**config.mk**
```make
export PLATFORM = asap7
export DESIGN_NAME = pll_lock_sequencer
export DESIGN_NICKNAME = d
export VERILOG_FILES = /design/src/rtl/pll_lock_sequencer.sv
export SDC_FILE = /design/constraint.sdc
export NUM_CORES = 1
export LEC_CHECK = 0
export BUFFER_PORTS_ARGS = -buffer_cell BUFx4_ASAP7_75t_R
export CAP_MARGIN = 30
export CELL_PAD_IN_SITES_DETAIL_PLACEMENT = 1
export CELL_PAD_IN_SITES_GLOBAL_PLACEMENT = 2
export CORE_MARGIN = 1.5
export CORE_UTILIZATION = 38
export CORNER = BC
export DETAILED_ROUTE_END_ITERATION = 6
export HOLD_SLACK_MARGIN = 5.0
export PLACE_DENSITY = 0.82
export SLEW_MARGIN = 5
export SYNTH_ARGS = -nofsm -noshare
export SYNTH_HDL_FRONTEND = slang
export SYNTH_SLANG_ARGS = --single-unit
```
**constraint.sdc**
```tcl
# times in ps, capacitances in fF
create_clock -name REFERENCECLK -period 305 [get_ports REFERENCECLK]
set_clock_uncertainty 20 [all_clocks]
set_input_delay 61 -clock REFERENCECLK [delete_from_list [all_inputs] [get_ports REFERENCECLK]]
set_output_delay 61 -clock REFERENCECLK [all_outputs]
set_load 2 [all_outputs]
```
**src/rtl/pll_lock_sequencer.sv**
```systemverilog
// Power-up and lock-qualification sequencer for the iCE40 PLL, clocked by the reference clock.
// Optional macro PLL_SEQ_LOSS_COUNTER_EN adds an 8-bit saturating RUN lock-loss counter.
module pll_lock_sequencer #(
   parameter int RESET_HOLD_CYCLES   = 16,
   parameter int LOCK_TIMEOUT_CYCLES = 5000,
   parameter int LOCK_STABLE_CYCLES  = 256,
   parameter int MAX_RETRIES         = 3,
   parameter int BYPASS_ON_FAIL      = 1
) (
   input  logic                               REFERENCECLK,
   input  logic                               RESET,
   input  logic                               PLL_LOCK,
   output logic                               PLL_RESETB,
   output logic                               PLL_BYPASS,
   output logic                               SYS_RESET,
   output logic                               READY,
   output logic                               FAULT,
   output logic [$clog2(MAX_RETRIES+1)-1:0]   RETRY_COUNT,
`ifdef PLL_SEQ_LOSS_COUNTER_EN
   output logic [2:0]                         STATE,
   output logic [7:0]                         LOSS_COUNT
`else
   output logic [2:0]                         STATE
`endif
);

   localparam int CNT_MAX_A = (RESET_HOLD_CYCLES > LOCK_TIMEOUT_CYCLES) ? RESET_HOLD_CYCLES
                                                                        : LOCK_TIMEOUT_CYCLES;
   localparam int CNT_MAX   = (CNT_MAX_A > LOCK_STABLE_CYCLES) ? CNT_MAX_A : LOCK_STABLE_CYCLES;
   localparam int CW        = (CNT_MAX > 1) ? $clog2(CNT_MAX) : 1;
   localparam int RW        = $clog2(MAX_RETRIES + 1);

   localparam logic [CW-1:0] HOLD_LAST    = CW'(RESET_HOLD_CYCLES - 1);
   localparam logic [CW-1:0] TIMEOUT_LAST = CW'(LOCK_TIMEOUT_CYCLES - 1);
   localparam logic [CW-1:0] STABLE_LAST  = CW'(LOCK_STABLE_CYCLES - 1);
   localparam logic [RW-1:0] RETRY_LAST   = RW'(MAX_RETRIES - 1);

   typedef enum logic [2:0] {
      ST_HOLD      = 3'd0,
      ST_WAIT_LOCK = 3'd1,
      ST_STABLE    = 3'd2,
      ST_RUN       = 3'd3,
      ST_FALLBACK  = 3'd4
   } state_e;

   state_e          state_q, state_d;
   logic [CW-1:0]   cnt_q, cnt_d;
   logic [RW-1:0]   retry_q, retry_d;
   logic            lock_meta_q, lock_meta_d;
   logic            lock_s_q, lock_s_d;
   logic            pll_resetb_q, pll_resetb_d;
   logic            pll_bypass_q, pll_bypass_d;
   logic            sys_reset_q, sys_reset_d;
   logic            ready_q, ready_d;
   logic            fault_q, fault_d;

   // NOTE: every signal written here gets a default first, so no path can leave it unassigned and infer a latch.
   always_comb begin
      lock_meta_d = PLL_LOCK;
      lock_s_d    = lock_meta_q;
      state_d     = state_q;
      cnt_d       = cnt_q + CW'(1);
      retry_d     = retry_q;

      case (state_q)
         ST_HOLD: begin
            if (cnt_q == HOLD_LAST) state_d = ST_WAIT_LOCK;
         end
         ST_WAIT_LOCK: begin
            if (lock_s_q) begin
               state_d = ST_STABLE;
            end else if (cnt_q == TIMEOUT_LAST) begin
               if (retry_q == RETRY_LAST) begin
                  state_d = ST_FALLBACK;
               end else begin
                  retry_d = retry_q + RW'(1);
                  state_d = ST_HOLD;
               end
            end
         end
         ST_STABLE: begin
            if (!lock_s_q)                 state_d = ST_WAIT_LOCK;
            else if (cnt_q == STABLE_LAST) state_d = ST_RUN;
         end
         ST_RUN: begin
            cnt_d = '0;
            if (!lock_s_q) state_d = ST_HOLD;
         end
         ST_FALLBACK: begin
            cnt_d = '0;
         end
         default: begin
            state_d = ST_HOLD;
         end
      endcase

      if (state_d != state_q) cnt_d = '0;
      if (state_d == ST_RUN)  retry_d = '0;

      // Outputs decode the next state so they move on the same edge as STATE.
      pll_resetb_d = !((state_d == ST_HOLD) || (state_d == ST_FALLBACK));
      pll_bypass_d = (state_d == ST_FALLBACK);
      ready_d      = (state_d == ST_RUN);
      fault_d      = fault_q || (state_d == ST_FALLBACK);
      if (state_d == ST_RUN)           sys_reset_d = 1'b0;
      else if (state_d == ST_FALLBACK) sys_reset_d = (BYPASS_ON_FAIL == 0);
      else                             sys_reset_d = 1'b1;
   end

   // NOTE: sequential state uses non-blocking assignments so every flop samples pre-edge values.
   always_ff @(posedge REFERENCECLK) begin
      if (RESET) begin
         state_q      <= ST_HOLD;
         cnt_q        <= '0;
         retry_q      <= '0;
         lock_meta_q  <= 1'b0;
         lock_s_q     <= 1'b0;
         pll_resetb_q <= 1'b0;
         pll_bypass_q <= 1'b0;
         sys_reset_q  <= 1'b1;
         ready_q      <= 1'b0;
         fault_q      <= 1'b0;
      end else begin
         state_q      <= state_d;
         cnt_q        <= cnt_d;
         retry_q      <= retry_d;
         lock_meta_q  <= lock_meta_d;
         lock_s_q     <= lock_s_d;
         pll_resetb_q <= pll_resetb_d;
         pll_bypass_q <= pll_bypass_d;
         sys_reset_q  <= sys_reset_d;
         ready_q      <= ready_d;
         fault_q      <= fault_d;
      end
   end

   assign PLL_RESETB  = pll_resetb_q;
   assign PLL_BYPASS  = pll_bypass_q;
   assign SYS_RESET   = sys_reset_q;
   assign READY       = ready_q;
   assign FAULT       = fault_q;
   assign RETRY_COUNT = retry_q;
   assign STATE       = state_q;

`ifdef PLL_SEQ_LOSS_COUNTER_EN
   logic [7:0] loss_q, loss_d;

   always_comb begin
      loss_d = loss_q;
      if ((state_q == ST_RUN) && (state_d == ST_HOLD) && (loss_q != 8'hFF)) loss_d = loss_q + 8'd1;
   end

   always_ff @(posedge REFERENCECLK) begin
      if (RESET) loss_q <= 8'd0;
      else       loss_q <= loss_d;
   end

   assign LOSS_COUNT = loss_q;
`endif

endmodule

```
After elaboration in Yosys (flattened, before gate mapping)
Index checks and enable logic that the tools add are counted.

cells by class
  add/sub/neg operators = 2
  bitwise operators = 2
  equality and inequality tests = 11
  muxes and demuxes = 10
  reduce and logical (&&, ||, !) cells = 8

operator list
  operator                                        number
  2-to-1 mux 3 bit                                7
  one-hot mux 3 bit (5 select lines)              1
  adder 13 x 1 -> 13 bit, second input constant   1
  == test 13 bit, second input constant           1
  == test 13 x 4 -> 1 bit, second input constant  1
  == test 13 x 8 -> 1 bit, second input constant  1
  == test 3 x 2 -> 1 bit, second input constant   3
  == test 3 bit, second input constant            2
  logical NOT 3 bit                               2
  AND reduction 4 bit                             1
  OR reduction 4 bit                              1
  == test 3 x 1 -> 1 bit, second input constant   1
  != test 3 bit                                   1
  adder 2 x 1 -> 2 bit, second input constant     1
  == test 2 bit, second input constant            1
  logical OR 1 bit                                2
  2-to-1 mux 1 bit                                2
  inverter 1 bit                                  2
  OR reduction 2 bit                              1
  logical NOT 1 bit                               1

word-level totals
  bits in registers = 25
  bits of input ports = 3
  logic and storage cells = 43
  output and inout port bits = 10

Depth between registers and ports, before layout
Gate-level depths: netlist of the first run.

  depth after elaboration = 8
  depth in mapped cells = 7
  mapped depth without buffers = 6

Worst setup path before layout of the first run
Ideal clock, no wire load.

  path kind = register -> register
  start point = reg cnt_q[0]
  end point = reg cnt_q[12]
  clock period less this slack = 268.8 ps
  required time = 269.8 ps
  arrival time = 233.6 ps
  stages on the path, launching flop included = 8
  buffers on the path = 1
  setup time = 15.2 ps
  path slack = 36.2 ps
  cells stage by stage = DFFHQNx1 BUFx6f OR4x2 OR5x2 OR4x1 OR2x2 XOR2x2 AND3x2

on the way
  cells in the longest elaborated chain, start to end = 6
  elaborated cells between the ends (all ways) = 12
  those cells by class = add/sub: 1; eq/ne: 4; mux: 6; reduce/logical: 1

ends and longest elaborated chain
  item                                                              RTL line  source
  start: declaration                                                47        logic [CW-1:0] cnt_q, cnt_d;
  start signal: assignment                                          125       cnt_q <= cnt_d;
  == test 13 x 8 -> 1 bit / == test 13 bit (equally long branches)  83, 72
  2-to-1 mux 3 bit, on equally long branches                        83, 72
  2-to-1 mux 3 bit, on equally long branches                        82, 70
  one-hot mux 3 bit (5 select lines)                                65        case (state_q)
  != test 3 bit                                                     97        if (state_d != state_q) cnt_d = '0;
  OR reduction 4 bit (no source line)                               -

Parallel ways exist; a longest one is shown, timed or not.
A chain may end at the register's enable or synchronous reset.

Worst setup path after layout of the first run
  start point = reg cnt_q[2]
  end point = reg cnt_q[12]

The elaborated chain is that of the path after synthesis.

==> flow_summary.toml, run 1 <==
[clock_network]
clock_pin_slew_on_the_worst_setup_and_hold_paths_ps = 31
ctsResizeCount = 0
cts_stage_hold_buffer_count = 0
htreeDepth = 1
tritoncts_num_sinks = 24
cts-root-to-sink-buffers = 2
tritoncts = "done"
clk-insertion-delay-late_ps = 37
cts_made_buffers = 3
cts.repair_timing.setup_buffer_count = 0
ctsRootBufferMaster = "BUFx2_ASAP7_75t_R"

[synthesis]
synth_fp_nets = 121
ys_ff_latch = 24
synth.top_cells.by_area = "DFFHQNx1_ASAP7_75t_R (44%), NAND2x1_ASAP7_75t_R (5.5%), AND3x1_ASAP7_75t_R (3.9%)"
synth_area_um2 = 15.9
synth_sequential_area_ratio_pct = 44.1
cells_after_synth = 118
post_synth.cell_area_avg_um2 = 0.135
post-synth-top-area-cell = "DFFHQNx1_ASAP7_75t_R"
number_of_unique_standard_cell_types_used_by_synthesis = 29
synth_warnings = 1
post-synth-top-area-fraction_pct = 44.1

[route]
firstDrtPassIters = 2
wl_per_cell_um = 1.47
vias = 1011
route.detailed.vias_per_inst = 5.68
route.antenna.remaining_nets = 0
drt_drc_violations_left = 0
detail_route.wirelength_um = 262
initialDrtViolationCount = 10

[worst_setup_path]
critical-path-slowest-cell = "DFFHQNx1_ASAP7_75t_R"
worstSetupStartpointType = "register"
critPathMaxStageDelay_ps = 52
critPathArrivalTime_ps = 282
timing_worst_setup_path_type = "register to register"
crit_required_ps = 316
path_cells = "OR4x2 > OR5x2 > OR4x1 > OR2x2 > XOR2x2 > AND3x2"
critical_path.max_fanout = 6
worst_setup_path_end_kind = "register"

[floorplanning]
top_level_ports = 13
floorplan.initialDensity_pct = 39.8
floorplan.core_area_um2 = 39.9
std_cell_rows = 23
design.die.area_um2 = 89.5
chipHeight_um = 9.46
overall_die_width_um = 9.46

[global_route]
globalRoute.totalOverflow = 0
grt_pass1_wl_um = 450
groute.usage.overall_pct = 3.86
first_global_vias = 1057
grt_max_degree = 14

[job]
maxCapViolCount = 0

[final_layout]
syn_to_final_growth_pct = 17.1
num-nets-final = 136
antenna_cells = 0
drive_gt1_share_pct = 37.9
final_design_area_no_fill_um2 = 18.6

[placement]
io_buffer_count = 12
finalWeightedCongestion = 0.479
postPlaceCellArea_um2 = 18.3
dpl.hpwl_um = 209

[timing]
final_period_minus_worst_setup_slack_ps = 271
worst-slew-pin-transition_ps = 49.9
worst_slew_margin_rel_pct = 84.4
final_critical_path_share_of_the_clock_period_pct = 88.7
fmaxAchievable_mhz = 3700
max_slew_vio_count = 0
timing.setup.tns_ps = 0
final-hold-violation-count = 0
rsz0062_at_grt = "no"
report.final.setup_viol = 0

[hold_path]
hp-class = "register to register"

[pwr]
peakVddDrop_mv = 2.32
power_per_cell_area_mw_per_mm2 = 10300
p_leak_nw = 12.0

[run_status]
run_status = "complete, no violations"
==> worst max-delay path, delay by kind of cell, from the launching register on <==
family | cells | cell delay (ps)
and+or+nand+nor | 5 | 168
xor gates and xnor gates | 1 | 24
DFF | 1 | 52
==> final cells by class <==
| class | count | area (µm²) |
|---|---|---|
| Fill cell | 275 | 21.3 |
| Multi-Input combinational cell | 76 | 7.90 |
| Sequential cell | 24 | 7.00 |
| Timing Repair Buffer | 14 | 1.40 |
| Tap cell | 46 | 1.34 |
| Inverter | 14 | 0.612 |
| Clock buffer | 4 | 0.335 |
==> synth_stat cells <==
master and instances:
AO21x2_ASAP7_75t_R 2, NOR3x1_ASAP7_75t_R 1, XOR2x2_ASAP7_75t_R 3, OR4x1_ASAP7_75t_R 2, OAI21x1_ASAP7_75t_R 4, AND5x1_ASAP7_75t_R 2, AND3x2_ASAP7_75t_R 2, AOI211x1_ASAP7_75t_R 1
BUFx2_ASAP7_75t_R 3, AND4x1_ASAP7_75t_R 4, NAND2x1_ASAP7_75t_R 10, NOR2x1_ASAP7_75t_R 4, BUFx6f_ASAP7_75t_R 1, AND4x2_ASAP7_75t_R 5, OR5x2_ASAP7_75t_R 1, OR2x2_ASAP7_75t_R 4
OR4x2_ASAP7_75t_R 1, AOI21x1_ASAP7_75t_R 1, AO21x1_ASAP7_75t_R 2, AND2x2_ASAP7_75t_R 6, OR3x4_ASAP7_75t_R 2, DFFHQNx1_ASAP7_75t_R 24, AND3x1_ASAP7_75t_R 7, OA21x2_ASAP7_75t_R 4
OR5x1_ASAP7_75t_R 1, OR3x1_ASAP7_75t_R 5, INVx1_ASAP7_75t_R 14, AO33x2_ASAP7_75t_R 1, XNOR2x2_ASAP7_75t_R 1
==> flip-flops by register name, indices dropped and copies added (netlist names) <==
signal and cells:
lock_s_q 1, PLL_RESETB 1, RETRY_COUNT 2, READY 1, FAULT 1, PLL_BYPASS 1, cnt_q 13, lock_meta_q 1
STATE 2, SYS_RESET 1
==> kinds of logic after synthesis <==
kind of cell | synth area share (%)
flops | 44.1
simple gates | 35.1
xor+xnor | 4.04
buf+inv | 6.15
compound gates | 10.7
==> path summary, 6_finish.rpt <==
check               from  depth (start not counted)  slack (ps)        end
max             cnt_q[2]                          6          34  cnt_q[12]
max reg2reg     cnt_q[2]                          6          34  cnt_q[12]
min          lock_meta_q                          1          15   lock_s_q
min reg2reg  lock_meta_q                          1          15   lock_s_q
==> routing by layer <==
metal,global-route usage (%),wire (µm),vias to the layer above
M1,-,-,435
M4,1.15,10,12
M6,0,0,0
M3,7.94,130,23
M7,0,0,-
M5,1.62,11,0
M2,8.04,111,541
==> report_power, final <==
group	total [mW]	internal [mW]	leakage, nW	switching (mW)
sequential	0.121	0.120	3.90	0.00132
clock	0.0585	0.0214	0.217	0.0371
combinational	0.0119	0.00607	7.91	0.00583
total	0.192	0.147	12.0	0.0443
==> cells in the final DEF, fill, tap and decap left out, types with 3 or more instances in the layout <==
master and n:
INVx1_ASAP7_75t_R 14, AND2x2_ASAP7_75t_R 6, NAND2x1_ASAP7_75t_R 10, XOR2x2_ASAP7_75t_R 3, OR3x1_ASAP7_75t_R 5, OR2x2_ASAP7_75t_R 4
DFFHQNx1_ASAP7_75t_R 24, NOR2x1_ASAP7_75t_R 4, AND3x1_ASAP7_75t_R 7, OA21x2_ASAP7_75t_R 4, OAI21x1_ASAP7_75t_R 4, AND4x2_ASAP7_75t_R 5
BUFx4_ASAP7_75t_R 12, AND4x1_ASAP7_75t_R 4, BUFx2_ASAP7_75t_R 3
==> metrics by stage <==
| step | cells | util [%] | power (mW) | hold slack [ps] | setup slack (ps) |
|---|---|---|---|---|---|
| floorplan | 118 | - | 0.136 | 12.8 | 36.2 |
| global placement | 174 | 45.7 | 0.138 | 13.1 | 35.0 |
| detailed placement | 174 | 45.7 | 0.138 | 13.6 | 33.0 |
| CTS | 178 | 46.6 | 0.193 | 15.0 | 35.0 |
| global route | 178 | 46.6 | 0.196 | 16.5 | 27.5 |
| finish | 178 | 46.6 | 0.192 | 14.6 | 34.4 |
(Power assumes the default switching activity.)
==> inputs of run 2 (changes only) <==
- CORE_UTILIZATION: 38 -> 41
- PLACE_DENSITY: 0.82 -> 0.87
- clock period: 305 -> 320 ps (I/O delays scaled with it)
==> run 2 against run 1 <==
Via count rose by 1.3%. First-iteration DRC count rose to 2.8 times the previous value. Total power fell by 5.3%. Sequential share of layout area rose by 0.48 points. Hold slack improved by 0.33 ps. Maximum frequency fell by 1.8%. Sequential power fell by 3%. Global-route usage rose by 0.25 points. Routed wire length did not move. Highest routed layer unchanged. Utilization rose by 3.2 points. Non-clock buffer count fell by 2.
==> flow_summary.toml, run 2 (same netlist as run 1, synthesis figures left out) <==
[worst_setup_path]
critPathMaxStageDelay_ps = 57
cp_num_buf_inv = 0
critPathArrivalTime_ps = 287
critical_path.max_fanout = 6
worstSetupStartpointType = "register"
crit_required_ps = 332
critical-path-slowest-cell = "DFFHQNx1_ASAP7_75t_R"
kind_of_cell_adding_the_most_delay_to_the_critical_path = "simple AND/OR/NAND/NOR gates"
timing_worst_setup_path_type = "register to register"
path_cells = "OR4x2 > OR5x2 > OR4x1 > OR2x2 > XOR2x2 > AND3x2"
worst_setup_path_end_kind = "register"

[clock_network]
clk-insertion-delay-late_ps = 37
cts-root-to-sink-buffers = 2
cts.repair_timing.setup_buffer_count = 0
cts_stage_hold_buffer_count = 0
ctsResizeCount = 0
tritoncts = "done"
cts_made_buffers = 3
clock_pin_slew_on_the_worst_setup_and_hold_paths_ps = 31
htreeDepth = 1
tritoncts_num_sinks = 24
ctsRootBufferMaster = "BUFx2_ASAP7_75t_R"

[global_route]
globalRoute.totalOverflow = 0
first_global_vias = 1054
groute.usage.overall_pct = 4.11
grt_max_degree = 14
grt_pass1_wl_um = 458

[floorplanning]
floorplan.initialDensity_pct = 43.0
floorplan.core_area_um2 = 36.9
overall_die_width_um = 9.22
std_cell_rows = 22
chipHeight_um = 9.22
top_level_ports = 13
design.die.area_um2 = 85.1

[run_status]
run_status = "complete, no violations"

[pwr]
power_per_cell_area_mw_per_mm2 = 9890
p_total_mw = 0.182
p_leak_nw = 11.8
peakVddDrop_mv = 2.94

[timing]
report.final.setup_viol = 0
hold-worst-slack_ps = 15.0
fin_ws_ps = 44.4
final_critical_path_share_of_the_clock_period_pct = 86.1
max_slew_vio_count = 0
final_period_minus_worst_setup_slack_ps = 276
worst_slew_margin_rel_pct = 84.3
final-hold-violation-count = 0
worst-slew-pin-transition_ps = 50.1
timing.setup.tns_ps = 0
fmaxAchievable_mhz = 3630
rsz0062_at_grt = "no"

[route]
vias = 1024
firstDrtPassIters = 2
route.detailed.vias_per_inst = 5.89
wl_per_cell_um = 1.51
wl_m2_um = 113
detail_route.wirelength_um = 262
initialDrtViolationCount = 28
m3_length_um = 129
dr_wl_m4_um = 11
route.antenna.remaining_nets = 0
drt_drc_violations_left = 0

[final_layout]
final_common_cell = "DFFHQNx1_ASAP7_75t_R"
antenna_cells = 0
final_design_area_no_fill_um2 = 18.4
layout_common_cells = "DFFHQNx1_ASAP7_75t_R (24), INVx1_ASAP7_75t_R (14), BUFx4_ASAP7_75t_R (12)"
largest_register_ffs = 13
utilization_pct = 49.8
largest_register = "cnt_q"
drive_gt1_share_pct = 36.9
syn_to_final_growth_pct = 15.6
final_cells = 174
num-nets-final = 134

[placement]
postPlaceCellArea_um2 = 18.0
finalWeightedCongestion = 0.484
dp_worst_setup_slack_ps = 42.4
placed_cells = 170
dpl.hpwl_um = 204
io_buffer_count = 12

[hold_path]
hp-class = "register to register"

[job]
maxCapViolCount = 0
==> run 2: cell types whose count changed in the layout (fill, tap and decap cells not counted), sizes merged <==
| cell | before | now |
|---|---|---|
| BUF | 18 | 16 |
==> run 2: cell type report <==
class / instances / area, µm²
Fill cell: 249 / 18.5
Multi-Input combinational cell: 76 / 7.90
Sequential cell: 24 / 7.00
Tap cell: 44 / 1.28
Timing Repair Buffer: 12 / 1.22
Inverter: 14 / 0.612
Clock buffer: 4 / 0.335
==> run 2: worst paths after layout <==
check                   start  slack (ps)   endpoint  depth (start not counted)
hold / removal    lock_meta_q          15   lock_s_q                          1
setup / recovery     cnt_q[0]          44  cnt_q[12]                          6
setup reg to reg     cnt_q[0]          44  cnt_q[12]                          6
hold reg to reg   lock_meta_q          15   lock_s_q                          1
==> run 2: worst register-to-register path: stages (launching register included) <==
cell                  delay, ps
DFFHQNx1_ASAP7_75t_R         57
OR4x2_ASAP7_75t_R            43
OR5x2_ASAP7_75t_R            50
OR4x1_ASAP7_75t_R            35
OR2x2_ASAP7_75t_R            21
XOR2x2_ASAP7_75t_R           24
AND3x2_ASAP7_75t_R           20
==> run 2: layer usage <==
metal / track usage (%) / vias up / share of wire (%)
M3: 7.96 / 26 / 49
M6: 0 / 0 / 0
M2: 8.65 / 554 / 43
M5: 1.76 / 0 / 2.7
M1: - / 431 / -
M4: 1.70 / 13 / 4.2
M7: 0 / - / 0
==> run 2: power by group <==
group,leakage (nW),total [mW],internal (mW),switching (mW)
Sequential,3.90,0.117,0.114,0.00264
Clock,0.217,0.0561,0.0204,0.0358
Combinational,7.72,0.00845,0.00464,0.00381
==> inputs of run 3 (changes only) <==
- CTS_CLUSTER_SIZE: default -> 30
- clock period: 320 -> 335 ps (I/O delays scaled with it)
==> run 3 against run 2 <==
Critical path depth did not move. Routed wire length is 1.1% higher. Non-clock buffer count unchanged. Final area down 0.64%. Sequential power down 4%. Final cell count is 0.57% lower. Combinational power fell by 3.9%. Register-to-register slack improved by 16 ps. Hold slack worse by 0.57 ps. Critical path type unchanged. Largest power group unchanged.
==> flow_summary.toml, run 3 (same netlist as run 1, synthesis figures left out) <==
[global_route]
grt_max_degree = 14
groute.usage.overall_pct = 4.14
first_global_vias = 1073
grt_pass1_wl_um = 463
globalRoute.totalOverflow = 0

[hold_path]
hp-class = "register to register"
hold-path-cell-count = 1

[final_layout]
num-nets-final = 134
multiInputGateArea_um2 = 7.90
final_cells = 173
utilization_pct = 49.4
layout_common_cells = "DFFHQNx1_ASAP7_75t_R (24), INVx1_ASAP7_75t_R (14), BUFx4_ASAP7_75t_R (12)"
final_design_area_no_fill_um2 = 18.2
antenna_cells = 0
drive_gt1_share_pct = 36.4
syn_to_final_growth_pct = 14.9
largest_register_ffs = 13
seqCellArea_um2 = 7.00
largest_register = "cnt_q"
fillCellCount = 239
final_common_cell = "DFFHQNx1_ASAP7_75t_R"

[route]
firstDrtPassIters = 3
route.detailed.vias_per_inst = 5.94
drt_drc_violations_left = 0
detail_route.wirelength_um = 265
initialDrtViolationCount = 44
wl_per_cell_um = 1.53
route.antenna.remaining_nets = 0
vias = 1028

[clock_network]
cts-root-to-sink-buffers = 2
tritoncts = "done"
ctsResizeCount = 0
htreeDepth = 1
cts.repair_timing.setup_buffer_count = 0
cts_stage_hold_buffer_count = 0
tritoncts_num_sinks = 24
clock_pin_slew_on_the_worst_setup_and_hold_paths_ps = 29
cts_made_buffers = 3
ctsRootBufferMaster = "BUFx2_ASAP7_75t_R"
clk-insertion-delay-late_ps = 36

[timing]
worst-slew-pin-transition_ps = 50.2
fmaxAchievable_mhz = 3640
final_critical_path_share_of_the_clock_period_pct = 81.9
timing.setup.tns_ps = 0
max_slew_vio_count = 0
final_period_minus_worst_setup_slack_ps = 274
fin_ws_ps = 60.6
final-hold-violation-count = 0
hold-worst-slack_ps = 14.4
report.final.setup_viol = 0
rsz0062_at_grt = "no"
worst_slew_margin_rel_pct = 84.3

[placement]
postPlaceCellArea_um2 = 18.0
dp_worst_setup_slack_ps = 57.5
io_buffer_count = 12
dpl.hpwl_um = 203
placed_cells = 170
finalWeightedCongestion = 0.484

[worst_setup_path]
crit_cells = 6
cp_num_buf_inv = 0
critPathMaxStageDelay_ps = 56
worst_setup_path_end_kind = "register"
critPathArrivalTime_ps = 285
critical_path.max_fanout = 6
timing_worst_setup_path_type = "register to register"
critical-path-slowest-cell = "DFFHQNx1_ASAP7_75t_R"
kind_of_cell_adding_the_most_delay_to_the_critical_path = "simple AND/OR/NAND/NOR gates"
reg2regPathDepth = 6
worstSetupStartpointType = "register"
crit_required_ps = 346
path_cells = "OR4x2 > OR5x2 > OR4x1 > OR2x2 > XOR2x2 > AND3x2"

[floorplanning]
top_level_ports = 13
design.die.area_um2 = 85.1
floorplan.initialDensity_pct = 43.0
floorplan.core_area_um2 = 36.9
overall_die_width_um = 9.22
chipHeight_um = 9.22
std_cell_rows = 22

[run_status]
run_status = "complete, no violations"

[job]
maxCapViolCount = 0

[pwr]
p_leak_nw = 11.7
power_per_cell_area_mw_per_mm2 = 9010
peakVddDrop_mv = 2.38
p_total_mw = 0.164
-- run 3: cell count changes in the layout (fill, tap and decap cells not counted), sizes merged --
cell  change
BUF       -1
-- run 3: path summary, 6_finish.rpt --
check / start / endpoint / slack [ps]
worst max register to register: cnt_q[0] / cnt_q[12] / 61
worst min-delay path: lock_meta_q / lock_s_q / 14
worst min register to register: lock_meta_q / lock_s_q / 14
worst max-delay path: cnt_q[0] / cnt_q[12] / 61
-- run 3: final cells by class --
type | instances | share of cell area, %
clock buffers | 3 | 1.20
inverters | 14 | 3.36
multi-input cells | 76 | 43.3
flip-flops and latches | 24 | 38.4
well taps | 44 | 7.03
repair buffers | 12 | 6.71
-- run 3: power by group --
group	leakage, nW	internal, mW	switching [mW]
clock	0.130	0.0123	0.0322
sequential	3.90	0.109	0.00251
combinational	7.72	0.00443	0.00369
-- run 3: routing by layer --
layer	part of all wire, %	wire (µm)	global-route usage [%]	up-vias
M1	-	-	-	430
M2	43	114	8.85	548
M3	49	130	8.18	35
M4	4.5	12	1.46	15
M5	2.6	7	1.62	0
M6	0	0	0	0
M7	0	0	0	-
